===== src/rtl/dot_product_accumulator.sv =====
// Purpose: sums every K signed products into one GEMV dot-product term, tagged with a wrapping row index.
// Latency: out_valid rises one cycle after the K-th product is accepted.
// Backpressure: only the K-th term stalls (in_ready low) while the one-entry output buffer is full and not draining.
module dot_product_accumulator #(
   parameter int PW   = 22,
   parameter int K    = 8,
   parameter int ROWS = 4
) (
   input  logic                          clk,
   input  logic                          rst,
   input  logic                          in_valid,
   input  logic signed [PW-1:0]          in_prod,
   output logic                          in_ready,
   input  logic                          flush,
   output logic                          out_valid,
   input  logic                          out_ready,
   output logic signed [PW+$clog2(K)-1:0] out_sum,
   output logic [$clog2(ROWS):0]         out_row,
   output logic                          out_last,
   output logic                          busy
);

   localparam int AW = PW + $clog2(K);
   localparam int CW = $clog2(K);
   localparam int RW = $clog2(ROWS) + 1;
   localparam logic [CW-1:0] CNT_LAST = CW'(K - 1);
   localparam logic [CW-1:0] CNT_ONE  = CW'(1);
   localparam logic [RW-1:0] ROW_LAST = RW'(ROWS - 1);
   localparam logic [RW-1:0] ROW_ONE  = RW'(1);

   logic signed [AW-1:0] acc_q, acc_d;
   logic [CW-1:0]        cnt_q, cnt_d;
   logic [RW-1:0]        row_q, row_d;
   logic signed [AW-1:0] out_sum_q, out_sum_d;
   logic [RW-1:0]        out_row_q, out_row_d;
   logic                 out_last_q, out_last_d;
   logic                 out_valid_q, out_valid_d;

   logic signed [AW-1:0] prod_ext;
   logic                 accept;

   // Widen the product with its sign bit; AW leaves headroom for K terms, so the sum never wraps.
   assign prod_ext = {{(AW - PW){in_prod[PW-1]}}, in_prod};

   // The final term may only land if the buffer is empty or being drained in this same cycle.
   assign in_ready = !((cnt_q == CNT_LAST) && out_valid_q && !out_ready);
   assign accept   = in_valid && in_ready;

   assign out_valid = out_valid_q;
   assign out_sum   = out_sum_q;
   assign out_row   = out_row_q;
   assign out_last  = out_last_q;
   assign busy      = (cnt_q != '0);

   // Next-state: drain the buffer, then apply flush (which wins) or the accepted product.
   always_comb begin
      acc_d       = acc_q;
      cnt_d       = cnt_q;
      row_d       = row_q;
      out_sum_d   = out_sum_q;
      out_row_d   = out_row_q;
      out_last_d  = out_last_q;
      out_valid_d = out_valid_q;

      if (out_valid_q && out_ready) begin
         out_valid_d = 1'b0;
      end

      if (flush) begin
         acc_d = '0;
         cnt_d = '0;
      end else if (accept) begin
         if (cnt_q == '0) begin
            acc_d = prod_ext;
            cnt_d = CNT_ONE;
         end else if (cnt_q != CNT_LAST) begin
            acc_d = acc_q + prod_ext;
            cnt_d = cnt_q + CNT_ONE;
         end else begin
            // A load in the same cycle as a drain replaces the old result with no bubble.
            out_sum_d   = acc_q + prod_ext;
            out_row_d   = row_q;
            out_last_d  = (row_q == ROW_LAST);
            out_valid_d = 1'b1;
            cnt_d       = '0;
            row_d       = (row_q == ROW_LAST) ? '0 : row_q + ROW_ONE;
         end
      end
   end

   // State registers; reset throws away any partial sum and pending result.
   always_ff @(posedge clk or posedge rst) begin
      if (rst) begin
         acc_q       <= '0;
         cnt_q       <= '0;
         row_q       <= '0;
         out_sum_q   <= '0;
         out_row_q   <= '0;
         out_last_q  <= 1'b0;
         out_valid_q <= 1'b0;
      end else begin
         acc_q       <= acc_d;
         cnt_q       <= cnt_d;
         row_q       <= row_d;
         out_sum_q   <= out_sum_d;
         out_row_q   <= out_row_d;
         out_last_q  <= out_last_d;
         out_valid_q <= out_valid_d;
      end
   end

endmodule


===== config.mk =====
export PLATFORM = ihp-sg13g2
export DESIGN_NAME = dot_product_accumulator
export DESIGN_NICKNAME = d
export VERILOG_FILES = /design/src/rtl/dot_product_accumulator.sv
export SDC_FILE = /design/constraint.sdc
export NUM_CORES = 1
export LEC_CHECK = 0
export BUFFER_PORTS_ARGS = -buffer_cell sg13g2_buf_2
export CORE_MARGIN = 17
export CORE_UTILIZATION = 58
export CTS_BUF_LIST = sg13g2_buf_16
export DETAILED_ROUTE_END_ITERATION = 10
export PLACE_DENSITY = 0.8
export SYNTH_ARGS = -nofsm -noshare
export SYNTH_HDL_FRONTEND = slang
export SYNTH_SLANG_ARGS = --single-unit

===== constraint.sdc =====
create_clock -name clk -period 5.1 [get_ports clk]
set_clock_uncertainty 0.05 [all_clocks]
set_input_delay 0.765 -clock clk [delete_from_list [all_inputs] [get_ports clk]]
set_output_delay 0.765 -clock clk [all_outputs]
set_load 0.005 [all_outputs]

===== ihp-sg13g2_excerpts/config.mk =====
# Some lines of ihp-sg13g2/config.mk
# The design's config.mk overrides what is set with ?=.
export DONT_USE_CELLS += \
sg13g2_lgcp_1 \
sg13g2_sighold \
sg13g2_slgcp_1 \
sg13g2_dfrbp_2
export MIN_ROUTING_LAYER    ?= Metal2
export MAX_ROUTING_LAYER    ?= Metal5

===== ihp-sg13g2_excerpts/tech.lef =====
# Some lines of ihp-sg13g2/lef/sg13g2_tech.lef
LAYER Metal2
  TYPE ROUTING ;
  DIRECTION VERTICAL ;
  PITCH 0.48 ;
  WIDTH 0.20 ;
END Metal2
LAYER Metal3
  TYPE ROUTING ;
  DIRECTION HORIZONTAL ;
  PITCH 0.42 ;
  WIDTH 0.20 ;
END Metal3
LAYER Metal4
  TYPE ROUTING ;
  DIRECTION VERTICAL ;
  PITCH 0.48 ;
  WIDTH 0.20 ;
END Metal4
LAYER Metal5
  TYPE ROUTING ;
  DIRECTION HORIZONTAL ;
  PITCH 0.42 ;
  WIDTH 0.20 ;
END Metal5
# Some lines of ihp-sg13g2/lef/sg13g2_stdcell.lef
SITE CoreSite
  CLASS CORE ;
  SIZE 0.48 BY 3.78 ;
END CoreSite

===== ihp-sg13g2_excerpts/setRC.tcl =====
# Some lines of ihp-sg13g2/setRC.tcl
# Resistance in kohm and capacitance in pF, per um of wire. Final timing uses extracted values instead.
set_layer_rc -layer Metal2 -resistance 2.53519E-03 -capacitance 1.69121E-04
set_layer_rc -layer Metal3 -resistance 1.54329E-03 -capacitance 1.82832E-04
set_layer_rc -layer Metal4 -resistance 6.31424E-04 -capacitance 1.66454E-04
set_layer_rc -layer Metal5 -resistance 6.84051E-04 -capacitance 8.57431E-05
set_wire_rc -signal -resistance 2.07259E-03 -capacitance 1.73072E-04
set_wire_rc -clock -resistance 2.48603E-03 -capacitance 1.44812E-04

===== ihp-sg13g2_excerpts/cells.lib =====
/* An excerpt, not the whole library; the values are those that the flow read. Cells: for some kinds
   of gate, the type with the most total area after synthesis of the first run. Some cells of the
   worst setup path after synthesis of the first run are included. Delay tables are given for some
   arcs of that path, cut to the rows and columns near its slews and loads. Of an arc's conditions,
   only those that set its delay on the path are kept. The other tables are samples, cut to their
   first index points. Everything else is left out. */
/* ihp-sg13g2/lib/sg13g2_stdcell_typ_1p20V_25C.lib */
library (sg13g2_stdcell_typ_1p20V_25C) {
  delay_model : table_lookup;
  capacitive_load_unit (1,pf);
  leakage_power_unit : "1pW";
  time_unit : "1ns";
  voltage_unit : "1V";
  input_threshold_pct_fall : 50;
  input_threshold_pct_rise : 50;
  nom_temperature : 25;
  nom_voltage : 1.2;
  output_threshold_pct_fall : 50;
  output_threshold_pct_rise : 50;
  slew_lower_threshold_pct_fall : 20;
  slew_lower_threshold_pct_rise : 20;
  slew_upper_threshold_pct_fall : 80;
  slew_upper_threshold_pct_rise : 80;
  operating_conditions (sg13g2_stdcell_typ_1p20V_25C) {
    process : 1;
    temperature : 25;
    voltage : 1.2;
  }
  power_lut_template (POWER_7x7ds1) {
    variable_1 : input_transition_time;
    variable_2 : total_output_net_capacitance;
  }
  lu_table_template (TIMING_DELAY_7x7ds1) {
    variable_1 : input_net_transition;
    variable_2 : total_output_net_capacitance;
  }
  power_lut_template (passive_POWER_7x1ds1) {
    variable_1 : input_transition_time;
  }
  cell (sg13g2_a221oi_1) {
    area : 14.5152;
    pin (Y) {
      direction : "output";
      function : "!((A1*A2)+(B1*B2)+C1)";
      max_capacitance : 0.3;
      timing () {
        related_pin : "B1";
        timing_sense : negative_unate;
        timing_type : combinational;
        when : "(A1 * !A2 * B2 * !C1)";
        cell_rise (TIMING_DELAY_7x7ds1) {
          index_1 ("0.0186, 0.0966, 0.174");
          index_2 ("0.001, 0.0234, 0.039");
          values ( \
            "0.0954356, 0.296232, 0.433787", \
            "0.122105, 0.32595, 0.464102", \
            "0.141586, 0.351917, 0.490416" \
          );
        }
      }
    }
    pin (A1) {
      direction : "input";
      capacitance : 0.00296655;
      rise_capacitance : 0.00294125;
      fall_capacitance : 0.00299185;
    }
    pin (A2) {
      direction : "input";
      capacitance : 0.00300247;
      rise_capacitance : 0.00305076;
      fall_capacitance : 0.00295419;
    }
    pin (B1) {
      direction : "input";
      capacitance : 0.00292453;
      rise_capacitance : 0.00291621;
      fall_capacitance : 0.00293285;
    }
    pin (B2) {
      direction : "input";
      capacitance : 0.00302059;
      rise_capacitance : 0.00308525;
      fall_capacitance : 0.00295594;
    }
    pin (C1) {
      direction : "input";
      capacitance : 0.0028559;
      rise_capacitance : 0.00293337;
      fall_capacitance : 0.00277843;
    }
  }
  cell (sg13g2_dfrbpq_1) {
    area : 48.9888;
    cell_leakage_power : 510.516;
    pin (Q) {
      direction : "output";
      function : "IQ";
      max_capacitance : 0.3;
    }
    pin (CLK) {
      direction : "input";
      capacitance : 0.00276968;
      rise_capacitance : 0.00296935;
      fall_capacitance : 0.00253673;
      internal_power () {
        rise_power (passive_POWER_7x1ds1) {
          index_1 ("0.0186, 0.0966, 0.174");
          values ( \
            "0.0110468, 0.0106605, 0.0106869" \
          );
        }
      }
    }
    pin (D) {
      direction : "input";
      capacitance : 0.00141962;
      rise_capacitance : 0.00140953;
      fall_capacitance : 0.00142972;
    }
    pin (RESET_B) {
      direction : "input";
      capacitance : 0.00508666;
      rise_capacitance : 0.00509659;
      fall_capacitance : 0.00507838;
    }
    ff (IQ,IQN) {
      clear : "RESET_B'";
      clocked_on : "CLK";
      next_state : "D";
    }
  }
  cell (sg13g2_mux2_1) {
    area : 18.144;
    pin (X) {
      direction : "output";
      function : "(!S*A0)+(S*A1)";
      max_capacitance : 0.3;
      timing () {
        related_pin : "S";
        timing_sense : negative_unate;
        timing_type : combinational;
        when : "(A0 * !A1)";
        cell_fall (TIMING_DELAY_7x7ds1) {
          index_1 ("0.0186, 0.0966");
          index_2 ("0.001, 0.0234");
          values ( \
            "0.138607, 0.204684", \
            "0.171992, 0.237997" \
          );
        }
      }
    }
    pin (A0) {
      direction : "input";
      capacitance : 0.00278055;
      rise_capacitance : 0.00282301;
      fall_capacitance : 0.00273808;
    }
    pin (A1) {
      direction : "input";
      capacitance : 0.00288461;
      rise_capacitance : 0.0029269;
      fall_capacitance : 0.00284232;
    }
    pin (S) {
      direction : "input";
      capacitance : 0.00505031;
      rise_capacitance : 0.00509659;
      fall_capacitance : 0.00500403;
    }
  }
  cell (sg13g2_nand2_1) {
    area : 7.2576;
    cell_leakage_power : 81.2456;
    pin (Y) {
      direction : "output";
      function : "!(A*B)";
      max_capacitance : 0.3;
    }
    pin (A) {
      direction : "input";
      capacitance : 0.00288593;
      rise_capacitance : 0.00292764;
      fall_capacitance : 0.00284422;
    }
    pin (B) {
      direction : "input";
      capacitance : 0.00297812;
      rise_capacitance : 0.00309603;
      fall_capacitance : 0.0028602;
    }
  }
  cell (sg13g2_nor2_2) {
    area : 10.8864;
    pin (Y) {
      direction : "output";
      function : "!(A+B)";
      max_capacitance : 0.3;
      timing () {
        related_pin : "A";
        timing_sense : negative_unate;
        timing_type : combinational;
        cell_fall (TIMING_DELAY_7x7ds1) {
          index_1 ("0.174, 0.3294");
          index_2 ("0.001, 0.0234, 0.039");
          values ( \
            "0.0630889, 0.119788, 0.147083", \
            "0.0821447, 0.160538, 0.196736" \
          );
        }
      }
    }
    pin (A) {
      direction : "input";
      capacitance : 0.00580332;
      rise_capacitance : 0.0057576;
      fall_capacitance : 0.00584904;
    }
    pin (B) {
      direction : "input";
      capacitance : 0.00560432;
      rise_capacitance : 0.00575112;
      fall_capacitance : 0.00545751;
    }
  }
  cell (sg13g2_o21ai_1) {
    area : 9.072;
    cell_leakage_power : 126.64;
    pin (Y) {
      direction : "output";
      function : "!((A1+A2)*B1)";
      max_capacitance : 0.3;
      internal_power () {
        related_pin : "B1";
        rise_power (POWER_7x7ds1) {
          index_1 ("0.0186, 0.0966, 0.174");
          index_2 ("0.001, 0.0234");
          values ( \
            "0.00172614, 0.00224959", \
            "0.00156982, 0.00200902", \
            "0.00172095, 0.00186158" \
          );
        }
      }
    }
    pin (A1) {
      direction : "input";
      capacitance : 0.00337155;
      rise_capacitance : 0.00346418;
      fall_capacitance : 0.00327892;
    }
    pin (A2) {
      direction : "input";
      capacitance : 0.0033406;
      rise_capacitance : 0.00352754;
      fall_capacitance : 0.00315366;
    }
    pin (B1) {
      direction : "input";
      capacitance : 0.00320963;
      rise_capacitance : 0.00329962;
      fall_capacitance : 0.00311964;
    }
  }
  cell (sg13g2_or4_1) {
    area : 14.5152;
    pin (X) {
      direction : "output";
      function : "(A+B+C+D)";
      max_capacitance : 0.3;
      timing () {
        related_pin : "A";
        timing_sense : positive_unate;
        timing_type : combinational;
        cell_fall (TIMING_DELAY_7x7ds1) {
          index_1 ("0.0186, 0.0966");
          index_2 ("0.001, 0.0234");
          values ( \
            "0.186325, 0.273292", \
            "0.21251, 0.299456" \
          );
        }
      }
    }
    pin (A) {
      direction : "input";
      capacitance : 0.00258785;
      rise_capacitance : 0.00260102;
      fall_capacitance : 0.00257468;
    }
    pin (B) {
      direction : "input";
      capacitance : 0.00249715;
      rise_capacitance : 0.00253225;
      fall_capacitance : 0.00246206;
    }
    pin (C) {
      direction : "input";
      capacitance : 0.00246439;
      rise_capacitance : 0.00251537;
      fall_capacitance : 0.00241342;
    }
    pin (D) {
      direction : "input";
      capacitance : 0.00238229;
      rise_capacitance : 0.00248657;
      fall_capacitance : 0.00227801;
    }
  }
  cell (sg13g2_xnor2_1) {
    area : 14.5152;
    cell_leakage_power : 194.767;
    pin (Y) {
      direction : "output";
      function : "!(A^B)";
      max_capacitance : 0.3;
    }
    pin (A) {
      direction : "input";
      capacitance : 0.00562179;
      rise_capacitance : 0.00565498;
      fall_capacitance : 0.0055886;
    }
    pin (B) {
      direction : "input";
      capacitance : 0.00508831;
      rise_capacitance : 0.00510961;
      fall_capacitance : 0.00506701;
    }
  }
}

Yosys cells after proc, flatten, opt, wreduce, memory -nomap -nowiden --
Cells that the tools add are included.
Cells by class: add/subtract/negate cells 3, eq/ne operators 3, multiplexer cells 14, bitwise operators 3, reductions and logical operators 12
Operator list (number):
- 2-to-1 mux 25 bit | 4
- adder 25 x 22 -> 25 bit | 1
- 2-to-1 mux 3 bit | 5
- adder 3 x 1 -> 3 bit (second input constant) | 2
- nonzero test 3 bit | 2
- 2-to-1 mux 1 bit | 5
- logical AND 1 bit | 4
- AND reduction 4 bit | 1
- == test 3 x 2 -> 1 bit (second input constant) | 1
- == test 3 bit (second input constant) | 1
- logical NOT 3 bit | 1
- != test 3 bit (second input constant) | 1
- NOT 1 bit | 3
- logical NOT 1 bit | 2
- AND reduction 2 bit | 1
- nonzero test 2 bit | 1
Word-level totals: register bits 61, input bits 27, output and inout bits 32, word-level logic and storage cells 42

Longest topological paths before layout --
Gate-level depths: netlist of the first run.
depth in word-level cells 7, depth in mapped cells 15

Worst setup path after synthesis of the first run --
Ideal clock, no wire load.
path kind input-to-reg, start input port in_prod[0], end register acc_q[23], library setup time 0.124 ns, arrival time 2.524 ns, data required time 4.926 ns, setup slack 2.401 ns, cell stages on the path 14, path buffers 3, cell sequence buf_8 -> a21o_1 -> a221oi_1 -> nor2_2 -> or4_1 -> buf_4 -> a221oi_1 -> o21ai_1 -> buf_4 -> a21oi_2 -> a21oi_2 -> mux2_1 -> mux2_1 -> a21oi_2
Between the ends: word-level cells in the longest chain between the ends 5
Ends and longest elaborated chain:
- start: declaration | RTL line 12 | input logic signed [PW-1:0] in_prod,
- adder 25 x 22 -> 25 bit | RTL line 77 | acc_d = acc_q + prod_ext;
- 2-to-1 mux 25 bit | RTL line 76 | end else if (cnt_q != CNT_LAST) begin
- 2-to-1 mux 25 bit | RTL line 73 | if (cnt_q == '0) begin
- 2-to-1 mux 25 bit | RTL line 72 | end else if (accept) begin
- 2-to-1 mux 25 bit | RTL line 69 | if (flush) begin
- end signal: assignment | RTL line 94 | acc_q <= '0;
- end signal: assignment | RTL line 102 | acc_q <= acc_d;
- end: declaration | RTL line 31 | logic signed [AW-1:0] acc_q, acc_d;
Every way passes these cells. The select of a mux whose other input is x is not followed. A chain may end at the register's enable or synchronous reset.

Worst setup path after layout of the first run --
Ends and elaborated chain as after synthesis.

The excerpt's cells in the synthesized netlist of the first run --
Instances and area:
- dfrbpq_1 | number 61, total area 2988.3 µm²
- o21ai_1 | number 75, total area 680.4 µm²
- xnor2_1 | number 41, total area 595.1 µm²
- nand2_1 | number 73, total area 529.8 µm²
- mux2_1 | number 24, total area 435.5 µm²
- a221oi_1 | number 8, total area 116.1 µm²
- or4_1 | number 3, total area 43.5 µm²
- nor2_2 | number 1, total area 10.9 µm²
- other types (22) | number 338, total area 3036.4 µm²
- total | number 624, total area 8436.1 µm²

Cell delays on the worst setup path before layout of the first run --
Ideal clock, no wire load.
Launch: path kind input-to-reg, input arrival 0.7650 ns
Arcs:
- buf_8 | arc A to X, transitions fall to fall, input slew 0.0000 ns, fanout 7, load capacitance 0.0225 pF, cell delay 0.0617 ns
- a21o_1 | arc A2 to X, transitions fall to fall, input slew 0.0234 ns, fanout 3, load capacitance 0.0092 pF, cell delay 0.1261 ns
- a221oi_1 | arc B1 to Y, transitions fall to rise, input slew 0.0455 ns, fanout 4, load capacitance 0.0152 pF, cell delay 0.2321 ns
- nor2_2 | arc A to Y, transitions rise to fall, input slew 0.2558 ns, fanout 4, load capacitance 0.0111 pF, cell delay 0.1039 ns
- or4_1 | arc A to X, transitions fall to fall, input slew 0.0710 ns, fanout 1, load capacitance 0.0036 pF, cell delay 0.2138 ns
- buf_4 | arc A to X, transitions fall to fall, input slew 0.0439 ns, fanout 7, load capacitance 0.0206 pF, cell delay 0.0882 ns
- a221oi_1 | arc B1 to Y, transitions fall to rise, input slew 0.0314 ns, fanout 1, load capacitance 0.0035 pF, cell delay 0.1220 ns
- o21ai_1 | arc A1 to Y, transitions rise to fall, input slew 0.1148 ns, fanout 1, load capacitance 0.0036 pF, cell delay 0.0892 ns
- buf_4 | arc A to X, transitions fall to fall, input slew 0.0510 ns, fanout 6, load capacitance 0.0259 pF, cell delay 0.0954 ns
- a21oi_2 | arc A1 to Y, transitions fall to rise, input slew 0.0354 ns, fanout 4, load capacitance 0.0220 pF, cell delay 0.1111 ns
- a21oi_2 | arc A2 to Y, transitions rise to fall, input slew 0.1178 ns, fanout 4, load capacitance 0.0206 pF, cell delay 0.1209 ns
- mux2_1 | arc S to X, transitions fall to rise, input slew 0.0864 ns, fanout 2, load capacitance 0.0102 pF, cell delay 0.1730 ns
- mux2_1 | arc S to X, transitions rise to fall, input slew 0.0586 ns, fanout 1, load capacitance 0.0059 pF, cell delay 0.1701 ns
- a21oi_2 | arc A1 to Y, transitions fall to rise, input slew 0.0442 ns, fanout 1, load capacitance 0.0014 pF, cell delay 0.0520 ns
At the end point: arrival time 2.5245 ns, data required time 4.9256 ns, setup slack 2.4011 ns

==> flow_results.xml, run 1 <==
<?xml version="1.0" encoding="UTF-8"?>
<metrics>
  <group name="outcome">
    <metric name="outcome" unit="">finished, violations left</metric>
    <metric name="violations" unit="">fanout limit</metric>
  </group>
  <group name="routing">
    <metric name="ant_nets" unit="">0</metric>
    <metric name="wire_per_inst" unit="um">24.76</metric>
    <metric name="metal3_length" unit="mm">7.406</metric>
    <metric name="dr.pass1.iters" unit="">4</metric>
    <metric name="dr.first_iter.drc_count" unit="">255</metric>
    <metric name="remaining_drc_errors" unit="">0</metric>
    <metric name="num_vias" unit="">4448</metric>
    <metric name="wl" unit="mm">16.89</metric>
    <metric name="detail_route.wirelength.metal2" unit="mm">8.817</metric>
    <metric name="dr_wl_metal4" unit="um">662</metric>
    <metric name="vias_per_cell" unit="">6.522</metric>
  </group>
  <group name="sta">
    <metric name="worst_hold_slack" unit="ns">0.2308</metric>
    <metric name="finalWorstPathRequiredPeriod" unit="ns">2.885</metric>
    <metric name="report.final.hold_viol_count" unit="">0</metric>
    <metric name="timing_worst_slew_pin_value" unit="ns">0.4624</metric>
    <metric name="min_period_over_period" unit="%">56.56</metric>
    <metric name="fmaxAchievable" unit="MHz">346.7</metric>
    <metric name="worst_slew_margin_rel" unit="%">81.56</metric>
    <metric name="timing.final.setup_violations" unit="">0</metric>
    <metric name="max_fanout_violation_count" unit="">1</metric>
    <metric name="accumulated_negative_setup_slack" unit="ns">0</metric>
    <metric name="slew_violations" unit="">0</metric>
    <metric name="setup_repair_after_global_routing_missed_its_margin" unit="">false</metric>
    <metric name="final_critical_path_setup_slack" unit="ns">2.215</metric>
  </group>
  <group name="synth">
    <metric name="ys_dominant_reg_cell" unit="">dfrbpq_1</metric>
    <metric name="post-synth-top-count-cell" unit="">o21ai_1</metric>
    <metric name="yosysUniqueCellTypes" unit="">30</metric>
    <metric name="synth.top_cells.by_area" unit="">dfrbpq_1 (35%), o21ai_1 (8.1%), xnor2_1 (7.1%)</metric>
    <metric name="post_synth_inst_count" unit="">624</metric>
    <metric name="number_of_warning_messages_in_the_yosys_log" unit="">1</metric>
    <metric name="mean_instance_size_in_the_synthesized_netlist" unit="sq um">13.52</metric>
    <metric name="syn_area" unit="sq um">8437</metric>
    <metric name="synth_seq_area_share" unit="%">35.42</metric>
    <metric name="ys_seq_elements" unit="">61</metric>
    <metric name="synth_top_cells_by_count" unit="">o21ai_1 (75), nand2_1 (73), dfrbpq_1 (61), buf_1 (57), nor2_1 (52)</metric>
    <metric name="synthesis.nets" unit="">651</metric>
    <metric name="synth_top_cell_by_area" unit="">dfrbpq_1</metric>
    <metric name="synth.top_cell.area_share" unit="%">35.42</metric>
  </group>
  <group name="worst_hold_path">
    <metric name="worst_hold_path_type" unit="">flip-flop to flip-flop</metric>
  </group>
  <group name="floorplan">
    <metric name="initial_core_util" unit="%">60.00</metric>
    <metric name="tap_cells" unit="">0</metric>
    <metric name="die_span_in_y" unit="um">154.6</metric>
    <metric name="num_rows" unit="">31</metric>
    <metric name="design.core.area" unit="sq um">14060</metric>
    <metric name="dieWidth" unit="um">154.6</metric>
    <metric name="fp.dieArea" unit="sq um">23900</metric>
    <metric name="i_o_pin_count" unit="">59</metric>
  </group>
  <group name="final_layout">
    <metric name="drive_gt1_share" unit="%">11.88</metric>
    <metric name="finalNonFillerCells" unit="">682</metric>
    <metric name="antenna_cells" unit="">0</metric>
    <metric name="design.final.nets" unit="">708</metric>
    <metric name="layout-area-overhead-vs-synth" unit="%">13.05</metric>
  </group>
  <group name="global_route">
    <metric name="grt_pass1_wl" unit="mm">27.28</metric>
    <metric name="grt_overflow" unit="">0</metric>
    <metric name="largest_net_degree_at_the_start_of_global_routing" unit="">17</metric>
    <metric name="number_of_global_route_vias_before_repair" unit="">4363</metric>
    <metric name="grtUsageTotal" unit="%">9.810</metric>
    <metric name="antenna_found_initial" unit="">0</metric>
  </group>
  <group name="placed_design">
    <metric name="place.detailed.hpwl" unit="mm">12.89</metric>
    <metric name="port_buffers" unit="">58</metric>
    <metric name="instance_count_after_placement_with_tap_cells_included" unit="">662</metric>
    <metric name="place_ws" unit="ns">2.053</metric>
    <metric name="gp_routability_congestion" unit="">0.4749</metric>
  </group>
  <group name="cts">
    <metric name="clock_network_latency_to_the_later_pin_of_the_worst_skew_pair" unit="ns">0.22</metric>
    <metric name="tritoncts.num_buffers" unit="">17</metric>
    <metric name="clk_pin_slew_worst_paths" unit="ns">0.02</metric>
    <metric name="cts_resized" unit="">0</metric>
    <metric name="clock-root-buffer" unit="">buf_16</metric>
    <metric name="cts_setup_buffers" unit="">0</metric>
    <metric name="h_tree_level_count" unit="">4</metric>
    <metric name="clockBufferDepth" unit="">2</metric>
    <metric name="cts.sink_count" unit="">61</metric>
    <metric name="ctsHoldBuffers" unit="">0</metric>
    <metric name="cts_tree" unit="">done</metric>
  </group>
  <group name="power">
    <metric name="power.density" unit="nW/um^2">168.2</metric>
    <metric name="worst_ir_drop_vdd" unit="uV">2569</metric>
    <metric name="power_leakage" unit="nW">344.4</metric>
  </group>
  <group name="setup_path">
    <metric name="crit_path_start_kind" unit="">input pin</metric>
    <metric name="worstPathArrival" unit="ns">2.93</metric>
    <metric name="worstSetupEndpointType" unit="">flip-flop</metric>
    <metric name="critPathMaxFanout" unit="">7</metric>
    <metric name="worst-setup-path-type" unit="">input pin to flip-flop</metric>
    <metric name="crit_path_required_time" unit="ns">5.15</metric>
  </group>
  <group name="flow_run">
    <metric name="drv.max_cap_violation_count" unit="">0</metric>
  </group>
</metrics>
-- metal layers --
| layer | GRT usage, % | up-vias | part of all wire, % |
|---|---|---|---|
| Metal5 | 0 | - | 0 |
| Metal4 | 0.05737 | 0 | 3.9 |
| Metal3 | 14.99 | 141 | 44 |
| Metal2 | 25.40 | 2029 | 52 |
| Metal1 | - | 2278 | - |
-- per-stage QoR --
stage	area, sq um	total power [mW]	utilization [%]
3_5_place_dp	8751	0.9392	62.23
3_3_place_gp	8751	0.9281	62.23
2_1_floorplan	8437	0.8920	-
5_1_grt	9538	1.662	67.83
6_report	9538	1.605	67.83
4_1_cts	9538	1.608	67.83
-- final timing paths --
path | startpoint | end | slack, ns | depth (start not counted)
setup / recovery | in_prod[0] | acc_q[23] | 2.22 | 12
hold / removal | out_sum[21] | out_sum[21] | 0.23 | 2
setup reg to reg | acc_q[0] | acc_q[23] | 2.62 | 11
hold reg to reg | out_sum[21] | out_sum[21] | 0.23 | 2
max in group asynchronous | rst | acc_q[2] | 3.34 | 6
min in group asynchronous | rst | row_q[2] | 0.78 | 2
-- critical path, stage by stage --
cell	delay, ns
buf_2	0.09
a21o_1	0.15
a221oi_1	0.28
nor2_2	0.13
or4_1	0.32
a221oi_1	0.17
o21ai_1	0.24
a21oi_2	0.20
a21oi_2	0.15
mux2_1	0.19
mux2_1	0.18
a21oi_2	0.06
-- report_power, final --
part	total [mW]	internal [mW]	switching, mW
logic	0.244	0.101	0.144
clock network	0.664	0.481	0.183
registers	0.696	0.675	0.0215
-- cells in the final DEF, fill, tap and decap left out, drive strengths merged --
cell type,instances
a21o,12
a21oi,45
a221oi,8
a22oi,24
and2,13
and3,7
buf,119
dfrbpq,61
inv,34
mux2,24
nand2,73
nand2b,14
nand3,12
nand3b,5
nand4,3
nor2,53
nor2b,11
nor3,21
nor4,10
o21ai,75
or2,5
or4,3
xnor2,41
xor2,9
-- registers in the layout, summed over array words and instances (netlist names) --
name       cells
acc_q         25
row_q          3
out_valid      1
out_row        3
out_last       1
out_sum       25
cnt_q          3
-- cell type report --
| cell class | count | area, sq um |
|---|---|---|
| Timing Repair Buffer | 102 | 845.5 |
| Multi-Input combinational cell | 468 | 4748 |
| Clock inverter | 3 | 16.33 |
| Sequential cell | 61 | 2988 |
| Clock buffer | 17 | 771.1 |
| Fill cell | 713 | 4523 |
| Inverter | 31 | 168.7 |
-- cells by family after synthesis --
group / share of synthesized area (%)
multiplexers: 5.162
AND/OR/NAND/NOR: 23.06
flip-flops: 35.42
buffers and inverters: 8.302
AO/OA/AOI/OAI: 19.45
XOR/XNOR: 8.603
Note: power is estimated with default switching activity, not from simulation.
==> inputs of run 2 (changes only) <==
Clock period 5.1 ns to 3 ns, I/O delays scaled along.
==> flow_results.xml, run 2 (synthesized netlist as in run 1, its figures left out) <==
<?xml version="1.0" encoding="UTF-8"?>
<metrics>
  <group name="final_layout">
    <metric name="final_cell_area" unit="sq um">9524</metric>
    <metric name="postLayoutCoreUtil" unit="%">67.73</metric>
    <metric name="design.final.nets" unit="">706</metric>
    <metric name="layout-area-overhead-vs-synth" unit="%">12.88</metric>
    <metric name="drive_gt1_share" unit="%">11.91</metric>
    <metric name="finalNonFillerCells" unit="">680</metric>
    <metric name="antenna_cells" unit="">0</metric>
    <metric name="mostFrequentLayoutCell" unit="">o21ai_1</metric>
    <metric name="layout.cells.most_common_list" unit="">o21ai_1 (75), nand2_1 (73), dfrbpq_1 (61), buf_2 (58), nor2_1 (52)</metric>
  </group>
  <group name="sta">
    <metric name="max_fanout_violation_count" unit="">1</metric>
    <metric name="finalWorstPathRequiredPeriod" unit="ns">2.559</metric>
    <metric name="slew_violations" unit="">0</metric>
    <metric name="worst_hold_slack" unit="ns">0.2277</metric>
    <metric name="min_period_over_period" unit="%">85.29</metric>
    <metric name="accumulated_negative_setup_slack" unit="ns">0</metric>
    <metric name="worst_slew_margin_rel" unit="%">83.64</metric>
    <metric name="timing.final.setup_violations" unit="">0</metric>
    <metric name="fmaxAchievable" unit="MHz">390.8</metric>
    <metric name="setup_repair_after_global_routing_missed_its_margin" unit="">false</metric>
    <metric name="timing_worst_slew_pin_value" unit="ns">0.4103</metric>
    <metric name="final_critical_path_setup_slack" unit="ns">0.4413</metric>
    <metric name="report.final.hold_viol_count" unit="">0</metric>
  </group>
  <group name="power">
    <metric name="power_leakage" unit="nW">348.9</metric>
    <metric name="power.density" unit="nW/um^2">285.9</metric>
    <metric name="worst_ir_drop_vdd" unit="uV">6142</metric>
    <metric name="finalPower" unit="mW">2.722</metric>
  </group>
  <group name="routing">
    <metric name="vias_per_cell" unit="">6.441</metric>
    <metric name="remaining_drc_errors" unit="">0</metric>
    <metric name="ant_nets" unit="">0</metric>
    <metric name="dr.first_iter.drc_count" unit="">252</metric>
    <metric name="dr.pass1.iters" unit="">5</metric>
    <metric name="wl" unit="mm">16.48</metric>
    <metric name="wire_per_inst" unit="um">24.23</metric>
    <metric name="num_vias" unit="">4380</metric>
  </group>
  <group name="setup_path">
    <metric name="worstSetupEndpointType" unit="">flip-flop</metric>
    <metric name="worst-setup-path-type" unit="">input pin to flip-flop</metric>
    <metric name="r2r-start" unit="">acc_q[1]</metric>
    <metric name="worstReg2RegEnd" unit="">out_sum[23]</metric>
    <metric name="crit_path_required_time" unit="ns">3.04</metric>
    <metric name="worstPathArrival" unit="ns">2.59</metric>
    <metric name="worst-r2r-setup-slack" unit="ns">0.52</metric>
    <metric name="critPathMaxFanout" unit="">7</metric>
    <metric name="crit_path_start_kind" unit="">input pin</metric>
    <metric name="worst-r2r-cell-count" unit="">11</metric>
  </group>
  <group name="cts">
    <metric name="cts_resized" unit="">0</metric>
    <metric name="tritoncts.num_buffers" unit="">17</metric>
    <metric name="clk_pin_slew_worst_paths" unit="ns">0.02</metric>
    <metric name="cts_tree" unit="">done</metric>
    <metric name="clock-root-buffer" unit="">buf_16</metric>
    <metric name="clockBufferDepth" unit="">2</metric>
    <metric name="h_tree_level_count" unit="">4</metric>
    <metric name="cts_setup_buffers" unit="">0</metric>
    <metric name="cts.sink_count" unit="">61</metric>
    <metric name="clock_network_latency_to_the_later_pin_of_the_worst_skew_pair" unit="ns">0.22</metric>
    <metric name="ctsHoldBuffers" unit="">0</metric>
  </group>
  <group name="floorplan">
    <metric name="num_rows" unit="">31</metric>
    <metric name="tap_cells" unit="">0</metric>
    <metric name="initial_core_util" unit="%">60.00</metric>
    <metric name="die_span_in_y" unit="um">154.6</metric>
    <metric name="i_o_pin_count" unit="">59</metric>
    <metric name="dieWidth" unit="um">154.6</metric>
    <metric name="design.core.area" unit="sq um">14060</metric>
    <metric name="fp.dieArea" unit="sq um">23900</metric>
  </group>
  <group name="placed_design">
    <metric name="gp_routability_congestion" unit="">0.4724</metric>
    <metric name="place.detailed.hpwl" unit="mm">12.63</metric>
    <metric name="cell_area_placed" unit="sq um">8736</metric>
    <metric name="port_buffers" unit="">58</metric>
    <metric name="place_ws" unit="ns">0.2637</metric>
    <metric name="instance_count_after_placement_with_tap_cells_included" unit="">660</metric>
  </group>
  <group name="global_route">
    <metric name="largest_net_degree_at_the_start_of_global_routing" unit="">17</metric>
    <metric name="grtUsagemetal4" unit="%">0</metric>
    <metric name="groute.layer.metal2.usage" unit="%">25.22</metric>
    <metric name="grt_pass1_wl" unit="mm">26.65</metric>
    <metric name="grt_overflow" unit="">0</metric>
    <metric name="globalRoute.busiestLayer" unit="">Metal2</metric>
    <metric name="number_of_global_route_vias_before_repair" unit="">4229</metric>
    <metric name="gr_layer_usage_metal3" unit="%">14.62</metric>
    <metric name="antenna_found_initial" unit="">0</metric>
    <metric name="grtUsageTotal" unit="%">9.655</metric>
  </group>
  <group name="outcome">
    <metric name="violations" unit="">fanout limit</metric>
    <metric name="outcome" unit="">finished, violations left</metric>
  </group>
  <group name="worst_hold_path">
    <metric name="worst_hold_path_type" unit="">flip-flop to flip-flop</metric>
    <metric name="holdPathStages" unit="">2</metric>
    <metric name="hold_start" unit="">out_sum[19]</metric>
    <metric name="worst_case_hold_path_end_point" unit="">out_sum[19]</metric>
  </group>
  <group name="flow_run">
    <metric name="drv.max_cap_violation_count" unit="">0</metric>
  </group>
</metrics>
[run 2: worst max path at each step]
stage,from,to,depth (start not counted)
final,in_prod[2],out_sum[23],13
after global routing,in_prod[2],out_sum[23],13
after CTS,in_prod[2],out_sum[23],13
after detailed placement,in_prod[0],acc_q[23],12
after global placement,in_prod[0],acc_q[23],12
after floorplan,in_prod[0],acc_q[23],14
[run 2: cell type report]
| class | count | area, sq um |
|---|---|---|
| Timing Repair Buffer | 100 | 831.0 |
| Multi-Input combinational cell | 468 | 4748 |
| Inverter | 31 | 168.7 |
| Clock inverter | 3 | 16.33 |
| Clock buffer | 17 | 771.1 |
| Sequential cell | 61 | 2988 |
| Fill cell | 683 | 4538 |
[run 2: where the power goes]
part / switching (mW) / total [mW] / internal [mW]
Clock: 0.308 / 1.13 / 0.818
Sequential: 0.0363 / 1.18 / 1.15
Combinational: 0.243 / 0.414 / 0.171
[run 2: worst max-delay path: stages]
cell and delay (ns):
buf_2 0.08, buf_1 0.15, nor2_1 0.12, nor4_1 0.16, nand2b_1 0.15, or4_1 0.19, a221oi_1 0.10, o21ai_1 0.35
a21oi_2 0.23, a21oi_2 0.18, mux2_1 0.22, xnor2_1 0.11, o21ai_1 0.11
[run 2: per-layer routing]
layer | vias to the layer above | routed length [um]
Metal1 | 2269 | -
Metal2 | 1960 | 8726
Metal3 | 149 | 7093
Metal4 | 2 | 647
Metal5 | - | 9
